--- config.mk ---
export PLATFORM = asap7
export DESIGN_NAME = uart_tx_fifo_param_flat
export DESIGN_NICKNAME = d
export VERILOG_FILES = /design/src/rtl/uart_tx_fifo_param_if.sv /design/src/rtl/uart_tx_fifo_param.sv /design/src/flat_wrapper.sv
export SDC_FILE = /design/constraint.sdc
export NUM_CORES = 1
export LEC_CHECK = 0
export ABC_AREA = 1
export BUFFER_PORTS_ARGS = -buffer_cell BUFx2_ASAP7_75t_R
export CAP_MARGIN = 30
export CORE_ASPECT_RATIO = 0.9
export CORE_MARGIN = 1.2
export CORE_UTILIZATION = 25
export CORNER = BC
export CTS_BUF_LIST = BUFx4_ASAP7_75t_R BUFx8_ASAP7_75t_R BUFx16f_ASAP7_75t_R
export CTS_CLUSTER_SIZE = 10
export DETAILED_ROUTE_END_ITERATION = 10
export PLACE_DENSITY = 0.47
export SLEW_MARGIN = 30
export SYNTH_ARGS = -nofsm -noshare
export SYNTH_HDL_FRONTEND = slang
export SYNTH_SLANG_ARGS = --single-unit
--- constraint.sdc ---
# times in ps, capacitances in fF
create_clock -name clk -period 960 [get_ports clk]
set_clock_uncertainty 15 [all_clocks]
set_input_delay 192 -clock clk [delete_from_list [all_inputs] [get_ports clk]]
set_output_delay 192 -clock clk [all_outputs]
set_load 1 [all_outputs]
--- src/rtl/uart_tx_fifo_param_if.sv ---
// Producer-side valid/ready handshake for the FIFO-fed UART transmitter.
// The producer drives the master side; the transmitter is the slave.
interface uart_tx_fifo_param_if #(
  parameter int DATA_BITS = 8
);
  logic [DATA_BITS-1:0] tx_data;
  logic                 tx_valid;
  logic                 tx_ready;

  modport master (
    output tx_data,
    output tx_valid,
    input  tx_ready
  );

  modport slave (
    input  tx_data,
    input  tx_valid,
    output tx_ready
  );
endinterface

--- src/rtl/uart_tx_fifo_param.sv ---
// Parametrised UART transmitter with an input FIFO.
// Frame: start, DATA_BITS LSB first, optional parity, STOP_BITS stop bits.
module uart_tx_fifo_param #(
  parameter int CLK_FREQ   = 100_000_000,
  parameter int BAUD       = 115200,
  parameter int DATA_BITS  = 8,
  parameter int PARITY     = 0,
  parameter int STOP_BITS  = 1,
  parameter int FIFO_DEPTH = 16
) (
  input  logic                        clk,
  input  logic                        rst,
  uart_tx_fifo_param_if.slave         tx,
  output logic                        UART_Tx,
  output logic                        busy,
  output logic [$clog2(FIFO_DEPTH):0] fifo_count
);
  localparam int CPB       = CLK_FREQ / BAUD;
  localparam int STOP_CLKS = STOP_BITS * CPB;
  localparam int AW        = $clog2(FIFO_DEPTH);
  localparam int BW        = $clog2(STOP_CLKS + 1);
  localparam int IW        = $clog2(DATA_BITS + 1);

  typedef enum logic [2:0] {
    IDLE,
    START,
    DATA,
    PAR,
    STOP
  } state_t;

  state_t               state;
  logic [DATA_BITS-1:0] mem [FIFO_DEPTH];
  logic [AW-1:0]        wr_ptr;
  logic [AW-1:0]        rd_ptr;
  logic [DATA_BITS-1:0] shreg;
  logic                 par_bit;
  logic [BW-1:0]        baud;
  logic [IW-1:0]        bit_idx;
  logic                 full;
  logic                 empty;
  logic                 push;
  logic                 pop;
  logic                 bit_end;
  logic                 stop_end;
  logic                 active_nxt;
  logic [AW:0]          count_nxt;

  assign full      = fifo_count == (AW+1)'(FIFO_DEPTH);
  assign empty     = fifo_count == '0;
  assign push      = tx.tx_valid && !full;
  assign pop       = (state == IDLE) && !empty;
  assign bit_end   = baud == BW'(CPB - 1);
  assign stop_end  = baud == BW'(STOP_CLKS - 1);
  assign count_nxt = fifo_count + (AW+1)'(push)
                   - (AW+1)'(pop);

  assign tx.tx_ready = !full;

  // FSM leaves IDLE only on a pop and returns only at the end of STOP
  assign active_nxt = (state == IDLE) ? pop
                    : !((state == STOP) && stop_end);

  always_ff @(posedge clk) begin
    if (push) begin
      mem[wr_ptr] <= tx.tx_data;
    end
  end

  always_ff @(posedge clk) begin
    if (rst) begin
      wr_ptr     <= '0;
      rd_ptr     <= '0;
      fifo_count <= '0;
    end else begin
      if (push) begin
        wr_ptr <= wr_ptr + 1'b1;
      end
      if (pop) begin
        rd_ptr <= rd_ptr + 1'b1;
      end
      fifo_count <= count_nxt;
    end
  end

  always_ff @(posedge clk) begin
    if (rst) begin
      state   <= IDLE;
      UART_Tx <= 1'b1;
      busy    <= 1'b0;
      baud    <= '0;
      bit_idx <= '0;
      shreg   <= '0;
      par_bit <= 1'b0;
    end else begin
      busy <= active_nxt || (count_nxt != '0);
      unique case (state)
        IDLE: begin
          UART_Tx <= 1'b1;
          baud    <= '0;
          if (pop) begin
            shreg   <= mem[rd_ptr];
            par_bit <= (PARITY == 1) ? ~^mem[rd_ptr]
                                     : ^mem[rd_ptr];
            UART_Tx <= 1'b0;
            state   <= START;
          end
        end
        START: begin
          if (bit_end) begin
            baud    <= '0;
            bit_idx <= '0;
            UART_Tx <= shreg[0];
            state   <= DATA;
          end else begin
            baud <= baud + 1'b1;
          end
        end
        DATA: begin
          if (bit_end) begin
            baud  <= '0;
            shreg <= shreg >> 1;
            if (bit_idx == IW'(DATA_BITS - 1)) begin
              if (PARITY != 0) begin
                UART_Tx <= par_bit;
                state   <= PAR;
              end else begin
                UART_Tx <= 1'b1;
                state   <= STOP;
              end
            end else begin
              bit_idx <= bit_idx + 1'b1;
              UART_Tx <= shreg[1];
            end
          end else begin
            baud <= baud + 1'b1;
          end
        end
        PAR: begin
          if (bit_end) begin
            baud    <= '0;
            UART_Tx <= 1'b1;
            state   <= STOP;
          end else begin
            baud <= baud + 1'b1;
          end
        end
        STOP: begin
          if (stop_end) begin
            baud  <= '0;
            state <= IDLE;
          end else begin
            baud <= baud + 1'b1;
          end
        end
        default: begin
          UART_Tx <= 1'b1;
          baud    <= '0;
          state   <= IDLE;
        end
      endcase
    end
  end
endmodule

--- src/flat_wrapper.sv ---
// flat-port wrapper written by rule: the top's interface ports become plain ports
module uart_tx_fifo_param_flat 
#(
  parameter int CLK_FREQ   = 100_000_000,
  parameter int BAUD       = 115200,
  parameter int DATA_BITS  = 8,
  parameter int PARITY     = 0,
  parameter int STOP_BITS  = 1,
  parameter int FIFO_DEPTH = 16
)
  (clk, rst, UART_Tx, busy, fifo_count, tx_tx_data, tx_tx_valid, tx_tx_ready);
  uart_tx_fifo_param_if #(.DATA_BITS(DATA_BITS)) tx_i ();
  input  logic clk;
  input  logic rst;
  output logic UART_Tx;
  output logic busy;
  output logic [$clog2(FIFO_DEPTH):0] fifo_count;
  input wire logic [$bits(tx_i.tx_data)-1:0] tx_tx_data;
  input wire logic [$bits(tx_i.tx_valid)-1:0] tx_tx_valid;
  output wire logic [$bits(tx_i.tx_ready)-1:0] tx_tx_ready;
  assign tx_i.tx_data = tx_tx_data;
  assign tx_i.tx_valid = tx_tx_valid;
  assign tx_tx_ready = tx_i.tx_ready;
  uart_tx_fifo_param #(.CLK_FREQ(CLK_FREQ), .BAUD(BAUD), .DATA_BITS(DATA_BITS), .PARITY(PARITY), .STOP_BITS(STOP_BITS), .FIFO_DEPTH(FIFO_DEPTH)) u_core (.clk(clk), .rst(rst), .tx(tx_i), .UART_Tx(UART_Tx), .busy(busy), .fifo_count(fifo_count));
endmodule
==> flow_metrics.py, run 1 <==
metrics = {
    "status": {
        "status": "complete, no violations",
    },
    "clock_tree": {
        "cts_resized": 0,
        "tritoncts_clock_tree": "done",
        "cts_post_setup_buffers_inserted": 0,
        "clockRootBuffer": "BUFx8_ASAP7_75t_R",
        "clock_tree.htree_level_count": 4,
        "clock-sinks": 172,
        "cts_hold_repair.buffers": 0,
        "clock_transition_time_at_the_flip_flop_clock_pins_of_the_worst_setup_and_hold_paths_ps": 11,
        "worst_skew_pair.late_latency_ps": 65,
        "cts_inserted_buffers": 17,
        "cts.path.max_buffers": 2,
    },
    "drt": {
        "m3_wirelength_um": 1177,
        "routed_wirelength_um": 2644,
        "firstDrtPassIters": 3,
        "wire_per_inst_um": 2.352,
        "route.antenna.remaining_nets": 0,
        "detailroute.wirelength.m4_um": 118,
        "post-route-drc-count": 0,
        "drt-vias-per-instance": 6.980,
        "dr.first_iter.drc_count": 120,
        "route.layer.m2.wl_um": 1319,
        "vias": 7846,
    },
    "setup_path": {
        "critical_path.top_delay_family": "simple AND/OR/NAND/NOR gates",
        "arrival_ps": 433,
        "timing.critical_path.to_type": "flip-flop",
        "crit_path_top_delay_cell": "AOI21x1_ASAP7_75t_R",
        "crit_top_cell": "NAND2x1_ASAP7_75t_R",
        "critPathMaxFanout": 10,
        "cpPeakStageDelay_ps": 38,
        "crit_type": "in2reg",
        "worst-endpoint-required_ps": 991,
        "cp_buf_inv_count": 3,
        "crit_chain": "BUFx2 > INVx1 > AOI21x1 > INVx1 > AOI21x1 > FAx1 > AND2x2 > NOR2x1 > XOR2x2 > NAND2x1 > NOR2x1 > NAND2x1 > OAI21x1 > NAND2x1",
        "worst_setup_path_start_kind": "input pin",
    },
    "yosys": {
        "netlist_instances": 969,
        "synth_top_cell_area_share": 0.3958,
        "syn_area_per_cell_um2": 0.1308,
        "synth.largest_area_cell": "DFFHQNx1_ASAP7_75t_R",
        "async_flop_share": 0,
        "yosysUniqueCellTypes": 30,
        "synth-main-ff-cell": "DFFHQNx1_ASAP7_75t_R",
        "synth.cell_area_um2": 126.7,
        "yosysWarnings": 1,
        "postSynthRegisterBits": 172,
        "synth-seq-area-share": 0.3958,
        "synthesis.nets": 981,
        "yosys-top-cells-area": "DFFHQNx1_ASAP7_75t_R 40%, NAND2x1_ASAP7_75t_R 11%, OA21x2_ASAP7_75t_R 9.9%, AOI21x1_ASAP7_75t_R 7.3%, AO21x1_ASAP7_75t_R 5.8%",
    },
    "sta": {
        "setup-tns-final_ps": 0,
        "finalMaxSlewViolations": 0,
        "worst_margin_pin_slew_ps": 189.4,
        "fin_crit_ps": 402.4,
        "achievable-frequency_mhz": 2485,
        "finalHoldViolations": 0,
        "report.final.setup_viol": 0,
        "rsz0062_at_grt": "false",
        "worst_slew_margin_rel": 0.4082,
        "post-route-period-util": 0.4192,
    },
    "global_routing": {
        "track_usage": 0.05305,
        "grt.overflow.total": 0,
        "gr-usage-m4": 0.01526,
        "grt_pass1_vias": 7245,
        "grt_use_m3": 0.09623,
        "grt-busiest-layer": "M2",
        "pin_count_of_the_biggest_net_entering_global_routing": 55,
        "grt_pass1_wl_um": 4073,
        "m2_usage": 0.1392,
    },
    "floorplan": {
        "num_rows": 78,
        "die_area_um2": 620.9,
        "initial_core_util": 0.2544,
        "num_io_pins": 19,
        "design.core.area_um2": 498.1,
        "die_h_um": 23.76,
        "dieWidth_um": 26.13,
    },
    "power": {
        "power_density_of_the_placed_cells_nw_per_um2": 9007,
        "p_leak_uw": 0.08589,
        "vdd.ir_drop.worst_mv": 2.012,
        "fin_total_pwr_uw": 1221,
    },
    "finish": {
        "num_antenna_cells": 0,
        "post-route-util": 0.2722,
        "syn_to_final_growth_pct": 6.972,
        "layout.nets": 968,
        "layout-drive-gt1-share": 0.2459,
    },
    "placement": {
        "place_congestion": 0.5326,
        "dp_hpwl_um": 1711,
        "place.port_buffers": 18,
    },
    "hold_path": {
        "hold_path_class": "reg2reg",
    },
    "flow_run": {
        "drv_cap": 0,
    },
}
## tightest hold or removal path, stage by stage, from the launching register on
cell and delay, ps:
DFFHQNx1_ASAP7_75t_R 38, OAI21x1_ASAP7_75t_R 12, AOI21x1_ASAP7_75t_R 7
## layout make-up
type	instances	area (um^2)
clock inverter	9	0.8019
multi-input combinational	675	68.64
inverter	69	3.062
tap	156	4.549
sequential	172	50.17
fill	2202	362.5
timing repair buffer	21	1.575
clock buffer	22	6.765
## per-layer routing
layer,up-vias,share of wire
M7,-,0
M6,0,0
M5,0,0.011
M4,20,0.045
M3,192,0.45
M2,4454,0.50
M1,3180,-
## metrics by stage
step           worst slack (ps)  area, um^2  cells  hold WS, ps
6_report                  557.6       135.6   1124        25.65
3_5_place_dp              497.3       128.0   1093        28.62
2_1_floorplan             527.9       126.7    969        27.51
4_1_cts                   559.4       135.6   1124        25.74
5_1_grt                   545.7       135.6   1124        29.83
3_3_place_gp              502.3       128.0   1093        29.05
## state kept, by name (all words and copies together) (netlist names), named ones only
register / count
u_core.mem: 128
u_core.baud: 10
u_core.shreg: 8
u_core.fifo_count: 5
u_core.bit_idx: 4
u_core.rd_ptr: 4
u_core.wr_ptr: 4
u_core.state: 3
u_core.UART_Tx: 1
u_core.busy: 1
## cells in the mapped netlist (2+ instances only)
| cell | count |
|---|---|
| BUFx6f_ASAP7_75t_R | 12 |
| BUFx4f_ASAP7_75t_R | 2 |
| AOI211x1_ASAP7_75t_R | 6 |
| NOR3x1_ASAP7_75t_R | 3 |
| OAI21x1_ASAP7_75t_R | 59 |
| NAND2x2_ASAP7_75t_R | 19 |
| BUFx2_ASAP7_75t_R | 35 |
| BUFx3_ASAP7_75t_R | 4 |
| INVx2_ASAP7_75t_R | 2 |
| OA21x2_ASAP7_75t_R | 123 |
| OR2x2_ASAP7_75t_R | 5 |
| AND2x2_ASAP7_75t_R | 24 |
| AND3x4_ASAP7_75t_R | 4 |
| AO21x1_ASAP7_75t_R | 84 |
| AOI21x1_ASAP7_75t_R | 79 |
| NOR2x2_ASAP7_75t_R | 2 |
| NOR2x1_ASAP7_75t_R | 68 |
| NAND2x1_ASAP7_75t_R | 154 |
| AND3x1_ASAP7_75t_R | 22 |
| OR4x1_ASAP7_75t_R | 4 |
| NAND3x1_ASAP7_75t_R | 10 |
| XOR2x2_ASAP7_75t_R | 3 |
| INVx1_ASAP7_75t_R | 67 |
| DFFHQNx1_ASAP7_75t_R | 172 |
## cells by family (layout without fill, tap and decap cells)
logic type / count (synthesis) / after routing / synth area share
XOR/XNOR: 3 / 3 / 0.003797
AO/OA/AOI/OAI: 353 / 353 / 0.2946
AND/OR/NAND/NOR: 318 / 318 / 0.2416
buffers and inverters: 122 / 121 / 0.06259
adder cells (fa/ha/maj): 1 / 1 / 0.001611
flip-flops: 172 / 172 / 0.3958
## final timing paths
kind	start	to	slack (ps)	cells after the start
max	tx_tx_valid	u_core.busy$_SDFF_PP0_	558	14
max reg2reg	u_core.state[0]$_SDFFE_PP0P_	u_core.busy$_SDFF_PP0_	603	13
min reg2reg	u_core.baud[8]$_SDFF_PP0_	u_core.baud[9]$_SDFF_PP0_	26	2
min	u_core.baud[8]$_SDFF_PP0_	u_core.baud[9]$_SDFF_PP0_	26	2
## layout by cell type, fill, tap and decap left out, drive strengths merged
cell and n:
NAND2 173, AND4 1, AND2 25, OAI22 1, NOR3 3, AOI211 6
AND3 26, NOR2 70, BUF 43, OA21 123, AO21 84, AOI21 79
NAND3 10, OR2 5, DFFHQN 172, OA22 1, OAI21 59, INV 78
OR4 4, XOR2 3, FA 1, OR5 1
## where the power goes
| group | internal (uW) | switching, uW | leakage [uW] | total, uW |
|---|---|---|---|---|
| Combinational | 201 | 276 | 0.0543 | 477 |
| Sequential | 361 | 47.5 | 0.0242 | 409 |
| Clock | 207 | 128 | 0.00743 | 335 |
| Total | 769 | 452 | 0.0859 | 1220 |
No activity file was read; power rests on OpenSTA's default activity.
==> run 2, diff against run 1 <==
--- a/config.mk
+++ b/config.mk
@@ -5,7 +5,7 @@
 export SDC_FILE = /design/constraint.sdc
 export NUM_CORES = 1
 export LEC_CHECK = 0
-export ABC_AREA = 1
+export ABC_AREA = 0
 export BUFFER_PORTS_ARGS = -buffer_cell BUFx2_ASAP7_75t_R
 export CAP_MARGIN = 30
 export CORE_ASPECT_RATIO = 0.9
==> constraint.sdc (replaced) <==
# times in ps, capacitances in fF
create_clock -name clk -period 415 [get_ports clk]
set_clock_uncertainty 15 [all_clocks]
set_input_delay 83 -clock clk [delete_from_list [all_inputs] [get_ports clk]]
set_output_delay 83 -clock clk [all_outputs]
set_load 1 [all_outputs]
==> flow_metrics.py, run 2 <==
metrics = {
    "status": {
        "status": "complete, no violations",
    },
    "drt": {
        "wire_per_inst_um": 2.312,
        "dr.first_iter.drc_count": 243,
        "vias": 7620,
        "dr.max_layer_used": "M5",
        "route.layer.m2.wl_um": 1239,
        "post-route-drc-count": 0,
        "drt-vias-per-instance": 7.023,
        "routed_wirelength_um": 2509,
        "route.antenna.remaining_nets": 0,
        "detailroute.wirelength.m4_um": 120,
        "firstDrtPassIters": 4,
        "m3_wirelength_um": 1104,
    },
    "sta": {
        "post-route-period-util": 0.8418,
        "worst_margin_pin_slew_ps": 133.5,
        "worst_slew_margin_rel": 0.5828,
        "worst_hold_slack_ps": 27.66,
        "rsz0062_at_grt": "false",
        "finalMaxSlewViolations": 0,
        "setup-tns-final_ps": 0,
        "achievable-frequency_mhz": 2862,
        "fin_crit_ps": 349.4,
        "finalHoldViolations": 0,
        "report.final.setup_viol": 0,
    },
    "finish": {
        "multi_input_comb_area_um2": 60.20,
        "regArea_um2": 50.18,
        "syn_to_final_growth_pct": 5.891,
        "post-route-util": 0.2692,
        "most-common-layout-cells": "170 x DFFHQNx1_ASAP7_75t_R, 122 x NAND2x1_ASAP7_75t_R, 105 x AO21x1_ASAP7_75t_R",
        "fillers": 2079,
        "largest_register_ff_count": 128,
        "final_common_cell": "DFFHQNx1_ASAP7_75t_R",
        "top_regs": "u_core.mem: 128 flops, u_core.baud: 10 flops, u_core.shreg: 8 flops",
        "max_flop_register": "u_core.mem",
        "layout.nets": 933,
        "num_antenna_cells": 0,
        "layout-drive-gt1-share": 0.2465,
    },
    "clock_tree": {
        "clockRootBuffer": "BUFx8_ASAP7_75t_R",
        "cts_resized": 0,
        "cts_hold_repair.buffers": 0,
        "clock-sinks": 172,
        "tritoncts_clock_tree": "done",
        "worst_skew_pair.late_latency_ps": 60,
        "clock_tree.htree_level_count": 4,
        "cts.path.max_buffers": 2,
        "cts_post_setup_buffers_inserted": 0,
        "clock_transition_time_at_the_flip_flop_clock_pins_of_the_worst_setup_and_hold_paths_ps": 11,
        "cts_inserted_buffers": 17,
    },
    "floorplan": {
        "design.core.area_um2": 473.2,
        "dieWidth_um": 25.52,
        "die_area_um2": 592.3,
        "die_h_um": 23.21,
        "num_rows": 76,
        "initial_core_util": 0.2542,
        "num_io_pins": 19,
    },
    "setup_path": {
        "cpPeakStageDelay_ps": 66,
        "crit_chain": "AND5x1 > OR3x1 > OA21x2 > NOR2x1 > FAx1 > OR2x2 > OA211x2 > AOI211x1 > AO21x1 > OA211x2 > AOI21x1",
        "worst_setup_path_start_kind": "flip-flop",
        "worst-endpoint-required_ps": 445,
        "critPathMaxFanout": 11,
        "crit_top_cell": "OA211x2_ASAP7_75t_R",
        "ff2ff_path_depth": 11,
        "crit_path_top_delay_cell": "DFFHQNx1_ASAP7_75t_R",
        "timing.critical_path.to_type": "flip-flop",
        "crit_type": "reg2reg",
        "arrival_ps": 379,
    },
    "global_routing": {
        "grt.overflow.total": 0,
        "grt_pass1_wl_um": 3809,
        "grt_pass1_vias": 6771,
        "pin_count_of_the_biggest_net_entering_global_routing": 48,
        "track_usage": 0.05208,
    },
    "power": {
        "vdd.ir_drop.worst_mv": 4.648,
        "power_density_of_the_placed_cells_nw_per_um2": 19810,
        "p_leak_uw": 0.07917,
        "fin_total_pwr_uw": 2524,
    },
    "placement": {
        "place.port_buffers": 18,
        "dp_hpwl_um": 1640,
        "place_congestion": 0.5385,
    },
    "yosys": {
        "synth.largest_area_cell": "DFFHQNx1_ASAP7_75t_R",
        "post-synth-top-count-cell": "DFFHQNx1_ASAP7_75t_R",
        "synthesis.nets": 965,
        "yosys-top-cells-area": "DFFHQNx1_ASAP7_75t_R 42%, NAND2x1_ASAP7_75t_R 8.9%, AO21x1_ASAP7_75t_R 7.6%, NOR2x1_ASAP7_75t_R 7.4%, OA211x2_ASAP7_75t_R 6.5%",
        "async_flop_share": 0,
        "netlist_instances": 953,
        "syn_area_per_cell_um2": 0.1262,
        "yosysUniqueCellTypes": 38,
        "yosysWarnings": 1,
        "postSynthRegisterBits": 172,
        "synth-seq-area-share": 0.4170,
        "synth-main-ff-cell": "DFFHQNx1_ASAP7_75t_R",
        "synth_common_cells": "172 x DFFHQNx1_ASAP7_75t_R, 122 x NAND2x1_ASAP7_75t_R, 105 x AO21x1_ASAP7_75t_R",
        "synth_top_cell_area_share": 0.4170,
        "synth.cell_area_um2": 120.3,
    },
    "hold_path": {
        "hold_path_class": "reg2reg",
        "timing.hold.worst_path_depth": 2,
    },
    "flow_run": {
        "drv_cap": 0,
    },
}
==> run 2: worst max-delay path: cells and delay by family (launching register included) <==
| family | cells | cell delay (ps) |
|---|---|---|
| AND/OR/NAND/NOR | 4 | 112 |
| AO/OA/AOI/OAI | 6 | 101 |
| adder cells (fa/ha/maj) | 1 | 37 |
| flip-flops | 1 | 66 |
==> run 2: cell type report <==
| class | instances | area share |
|---|---|---|
| clock buffer | 18 | 0.04418 |
| clock inverter | 13 | 0.01019 |
| inverter | 89 | 0.03068 |
| multi-input combinational | 619 | 0.4726 |
| sequential | 172 | 0.3940 |
| tap | 152 | 0.03480 |
| timing repair buffer | 22 | 0.01351 |
==> run 2: worst paths after layout <==
| kind | startpoint | end | slack [ps] |
|---|---|---|---|
| max | u_core.fifo_count[1]$_SDFF_PP0_ | u_core.busy$_SDFF_PP0_ | 66 |
| min | u_core.bit_idx[3]$_SDFFE_PP0P_ | u_core.bit_idx[3]$_SDFFE_PP0P_ | 28 |
| max reg2reg | u_core.fifo_count[1]$_SDFF_PP0_ | u_core.busy$_SDFF_PP0_ | 66 |
| min reg2reg | u_core.bit_idx[3]$_SDFFE_PP0P_ | u_core.bit_idx[3]$_SDFFE_PP0P_ | 28 |
==> run 2: layer usage <==
layer,vias up,global-route usage
M1,3129,-
M2,4257,0.1365
M3,202,0.09219
M4,32,0.01347
M5,0,0.01366
M6,0,0
M7,-,0
==> run 2: cell families after synthesis <==
family / Yosys count / share of synthesized area
xor+xnor: 11 / 0.01467
fa+ha+maj: 1 / 0.001697
simple gates: 344 / 0.2566
buf+inv: 162 / 0.08255
flops: 172 / 0.4170
compound gates: 263 / 0.2275
==> run 2: power by group <==
group	total, uW	internal, uW	switching (uW)
Sequential	1000	863	141
Combinational	825	456	369
Clock	696	406	289
==> run 2: stage by stage <==
| stage | cells | worst slack (ps) | area [um^2] |
|---|---|---|---|
| finish | 1085 | 65.65 | 127.4 |
| global route | 1085 | 56.34 | 127.4 |
| CTS | 1085 | 70.18 | 127.4 |
| detailed placement | 1054 | 73.88 | 120.4 |
| global placement | 1054 | 75.58 | 120.4 |
| floorplan | 953 | 94.67 | 120.3 |
==> run 3, diff against run 2 <==
--- a/config.mk
+++ b/config.mk
@@ -5,7 +5,7 @@
 export SDC_FILE = /design/constraint.sdc
 export NUM_CORES = 1
 export LEC_CHECK = 0
-export ABC_AREA = 0
+export ABC_AREA = 1
 export BUFFER_PORTS_ARGS = -buffer_cell BUFx2_ASAP7_75t_R
 export CAP_MARGIN = 30
 export CORE_ASPECT_RATIO = 0.9
@@ -15,7 +15,7 @@
 export CTS_BUF_LIST = BUFx4_ASAP7_75t_R BUFx8_ASAP7_75t_R BUFx16f_ASAP7_75t_R
 export CTS_CLUSTER_SIZE = 10
 export DETAILED_ROUTE_END_ITERATION = 10
-export PLACE_DENSITY = 0.47
+export PLACE_DENSITY = 0.48
 export SLEW_MARGIN = 30
 export SYNTH_ARGS = -nofsm -noshare
 export SYNTH_HDL_FRONTEND = slang
==> constraint.sdc (replaced) <==
# times in ps, capacitances in fF
create_clock -name clk -period 280 [get_ports clk]
set_clock_uncertainty 15 [all_clocks]
set_input_delay 56 -clock clk [delete_from_list [all_inputs] [get_ports clk]]
set_output_delay 56 -clock clk [all_outputs]
set_load 1 [all_outputs]
==> flow_metrics.py, run 3 (synthesized netlist as in run 1, its figures left out) <==
metrics = {
    "finish": {
        "largest_register_ff_count": 128,
        "most-common-layout-cells": "170 x DFFHQNx1_ASAP7_75t_R, 154 x NAND2x1_ASAP7_75t_R, 123 x OA21x2_ASAP7_75t_R",
        "max_flop_register": "u_core.mem",
        "post-route-util": 0.2794,
        "layout.nets": 994,
        "num_antenna_cells": 0,
        "syn_to_final_growth_pct": 9.814,
        "top_regs": "u_core.mem: 128 flops, u_core.baud: 10 flops, u_core.shreg: 8 flops",
        "fillers": 2167,
        "fin_area_um2": 139.2,
        "final_common_cell": "DFFHQNx1_ASAP7_75t_R",
        "layout-drive-gt1-share": 0.2683,
    },
    "setup_path": {
        "crit_top_cell": "NAND2x1_ASAP7_75t_R",
        "cpPeakStageDelay_ps": 46,
        "worst-endpoint-required_ps": 313,
        "cp_buf_inv_count": 0,
        "critical_path.top_delay_family": "simple AND/OR/NAND/NOR gates",
        "worst_setup_path_start_kind": "flip-flop",
        "arrival_ps": 304,
        "crit_type": "reg2reg",
        "crit_path_top_delay_cell": "DFFHQNx2_ASAP7_75t_R",
        "crit_chain": "NAND2x2 > NOR2x2 > AOI21x1 > NAND2x1 > AOI21x1 > FAx1 > AND2x2 > NOR2x1 > XOR2x2 > NAND2x1 > NOR2x1 > NAND2x1 > OAI21x1 > NAND2x1",
        "timing.critical_path.to_type": "flip-flop",
        "critPathMaxFanout": 4,
    },
    "sta": {
        "report.final.setup_viol": 0,
        "worst_margin_pin_slew_ps": 117.6,
        "setup-tns-final_ps": 0,
        "achievable-frequency_mhz": 3699,
        "finalHoldViolations": 0,
        "finalMaxSlewViolations": 0,
        "worst_slew_margin_rel": 0.6326,
        "fin_crit_ps": 270.3,
        "rsz0062_at_grt": "false",
        "post-route-period-util": 0.9654,
    },
    "placement": {
        "place.port_buffers": 18,
        "placed_cell_area_um2": 130.2,
        "dp_hpwl_um": 1729,
        "place_congestion": 0.5318,
    },
    "hold_path": {
        "hold_path_class": "in2reg",
    },
    "floorplan": {
        "design.core.area_um2": 498.1,
        "num_io_pins": 19,
        "die_h_um": 23.76,
        "dieWidth_um": 26.13,
        "num_rows": 78,
        "initial_core_util": 0.2544,
        "die_area_um2": 620.9,
    },
    "global_routing": {
        "pin_count_of_the_biggest_net_entering_global_routing": 48,
        "m2_usage": 0.1452,
        "grt_pass1_wl_um": 4068,
        "gr-usage-m4": 0.01333,
        "grt_use_m3": 0.09152,
        "grt.overflow.total": 0,
        "grt-busiest-layer": "M2",
        "track_usage": 0.05302,
        "grt_pass1_vias": 7264,
    },
    "clock_tree": {
        "clock_transition_time_at_the_flip_flop_clock_pins_of_the_worst_setup_and_hold_paths_ps": 11,
        "clock-sinks": 172,
        "cts.path.max_buffers": 2,
        "tritoncts_clock_tree": "done",
        "worst_skew_pair.late_latency_ps": 64,
        "clockRootBuffer": "BUFx8_ASAP7_75t_R",
        "cts_inserted_buffers": 17,
        "clock_tree.htree_level_count": 4,
    },
    "power": {
        "vdd.ir_drop.worst_mv": 8.282,
        "swShare": 0.3622,
        "p_leak_uw": 0.08950,
        "power.share.sequential": 0.315,
        "combPwrFrac": 0.400,
        "p_clk_frac": 0.285,
        "p_switching_uw": 1571,
        "power_density_of_the_placed_cells_nw_per_um2": 31170,
        "p_int_uw": 2767,
    },
    "drt": {
        "drt-vias-per-instance": 7.014,
        "wire_per_inst_um": 2.307,
        "routed_wirelength_um": 2655,
        "firstDrtPassIters": 2,
        "post-route-drc-count": 0,
        "dr.first_iter.drc_count": 122,
        "route.antenna.remaining_nets": 0,
        "vias": 8073,
    },
    "flow_run": {
        "drv_cap": 0,
    },
    "status": {
        "status": "complete, no violations",
    },
}
## run 3: changes by cell type in the layout (fill, tap and decap cells not counted), moves of 11 or more
cell	before	now
INVx1_ASAP7_75t_R	88	65
OAI21x1_ASAP7_75t_R	10	59
AND3x1_ASAP7_75t_R	33	22
AOI21x1_ASAP7_75t_R	5	79
NAND2x2_ASAP7_75t_R	0	19
AO21x1_ASAP7_75t_R	105	84
BUFx3_ASAP7_75t_R	3	25
OA21x2_ASAP7_75t_R	57	123
NOR2x1_ASAP7_75t_R	102	68
OR3x1_ASAP7_75t_R	27	0
OA211x2_ASAP7_75t_R	67	0
NAND2x1_ASAP7_75t_R	122	154
## run 3: what timing repair did
item	in CTS	in global routing
resized for setup	0	0
hold buffers	1	0
endpoints found under the setup margin	0	1
hold endpoints to repair	2	0
setup buffers	0	2
## run 3: final cells by class
| cell class | instances | area (um^2) | share of cell area |
|---|---|---|---|
| sequential | 172 | 50.18 | 0.3606 |
| multi-input combinational | 675 | 68.64 | 0.4932 |
| tap | 156 | 4.549 | 0.03269 |
| timing repair buffer | 47 | 4.010 | 0.02881 |
| clock inverter | 5 | 0.9185 | 0.006600 |
| inverter | 69 | 3.076 | 0.02211 |
| clock buffer | 27 | 7.786 | 0.05595 |
## run 3: routing by layer
metal / wire length, um / part of all wire
M3: 1134 / 0.43
M5: 32 / 0.012
M2: 1377 / 0.52
M6: 0 / 0
M7: 0 / 0
M4: 110 / 0.041
## run 3: path summary, 6_finish.rpt
path	start	to	slack [ps]	depth (start not counted)
worst max register to register	u_core.fifo_count[1]$_SDFF_PP0_	u_core.busy$_SDFF_PP0_	10	14
worst min register to register	u_core.baud[8]$_SDFF_PP0_	u_core.baud[9]$_SDFF_PP0_	26	2
worst min-delay path	rst	u_core.fifo_count[2]$_SDFF_PP0_	8	3
worst max-delay path	u_core.fifo_count[1]$_SDFF_PP0_	u_core.busy$_SDFF_PP0_	10	14
## run 3: tightest hold or removal path, delay by kind of cell
family | cells | cell delay [ps]
AND/OR/NAND/NOR | 1 | 10
buffers and inverters | 2 | 26
## run 3: per-stage QoR
stage / total power, uW / setup slack [ps] / instances / hold WS (ps)
final: 4338 / 9.681 / 1151 / 7.773
after CTS: 4361 / 5.497 / 1149 / 5.952
after global routing: 4481 / 0.4404 / 1151 / 5.888
after global placement: 3136 / 6.318 / 1116 / 28.97
after detailed placement: 3135 / 5.125 / 1116 / 28.79
after floorplan: 2882 / -28.99 / 969 / 27.51
## run 3: power groups by stage
| stage | combinational [uW] | clock, uW | sequential, uW |
|---|---|---|---|
| after floorplan | 1490 | 0 | 1390 |
| after global placement | 1740 | 0 | 1400 |
| after detailed placement | 1740 | 0 | 1400 |
| after CTS | 1740 | 1250 | 1370 |
| after global routing | 1830 | 1280 | 1380 |
| final | 1740 | 1230 | 1370 |
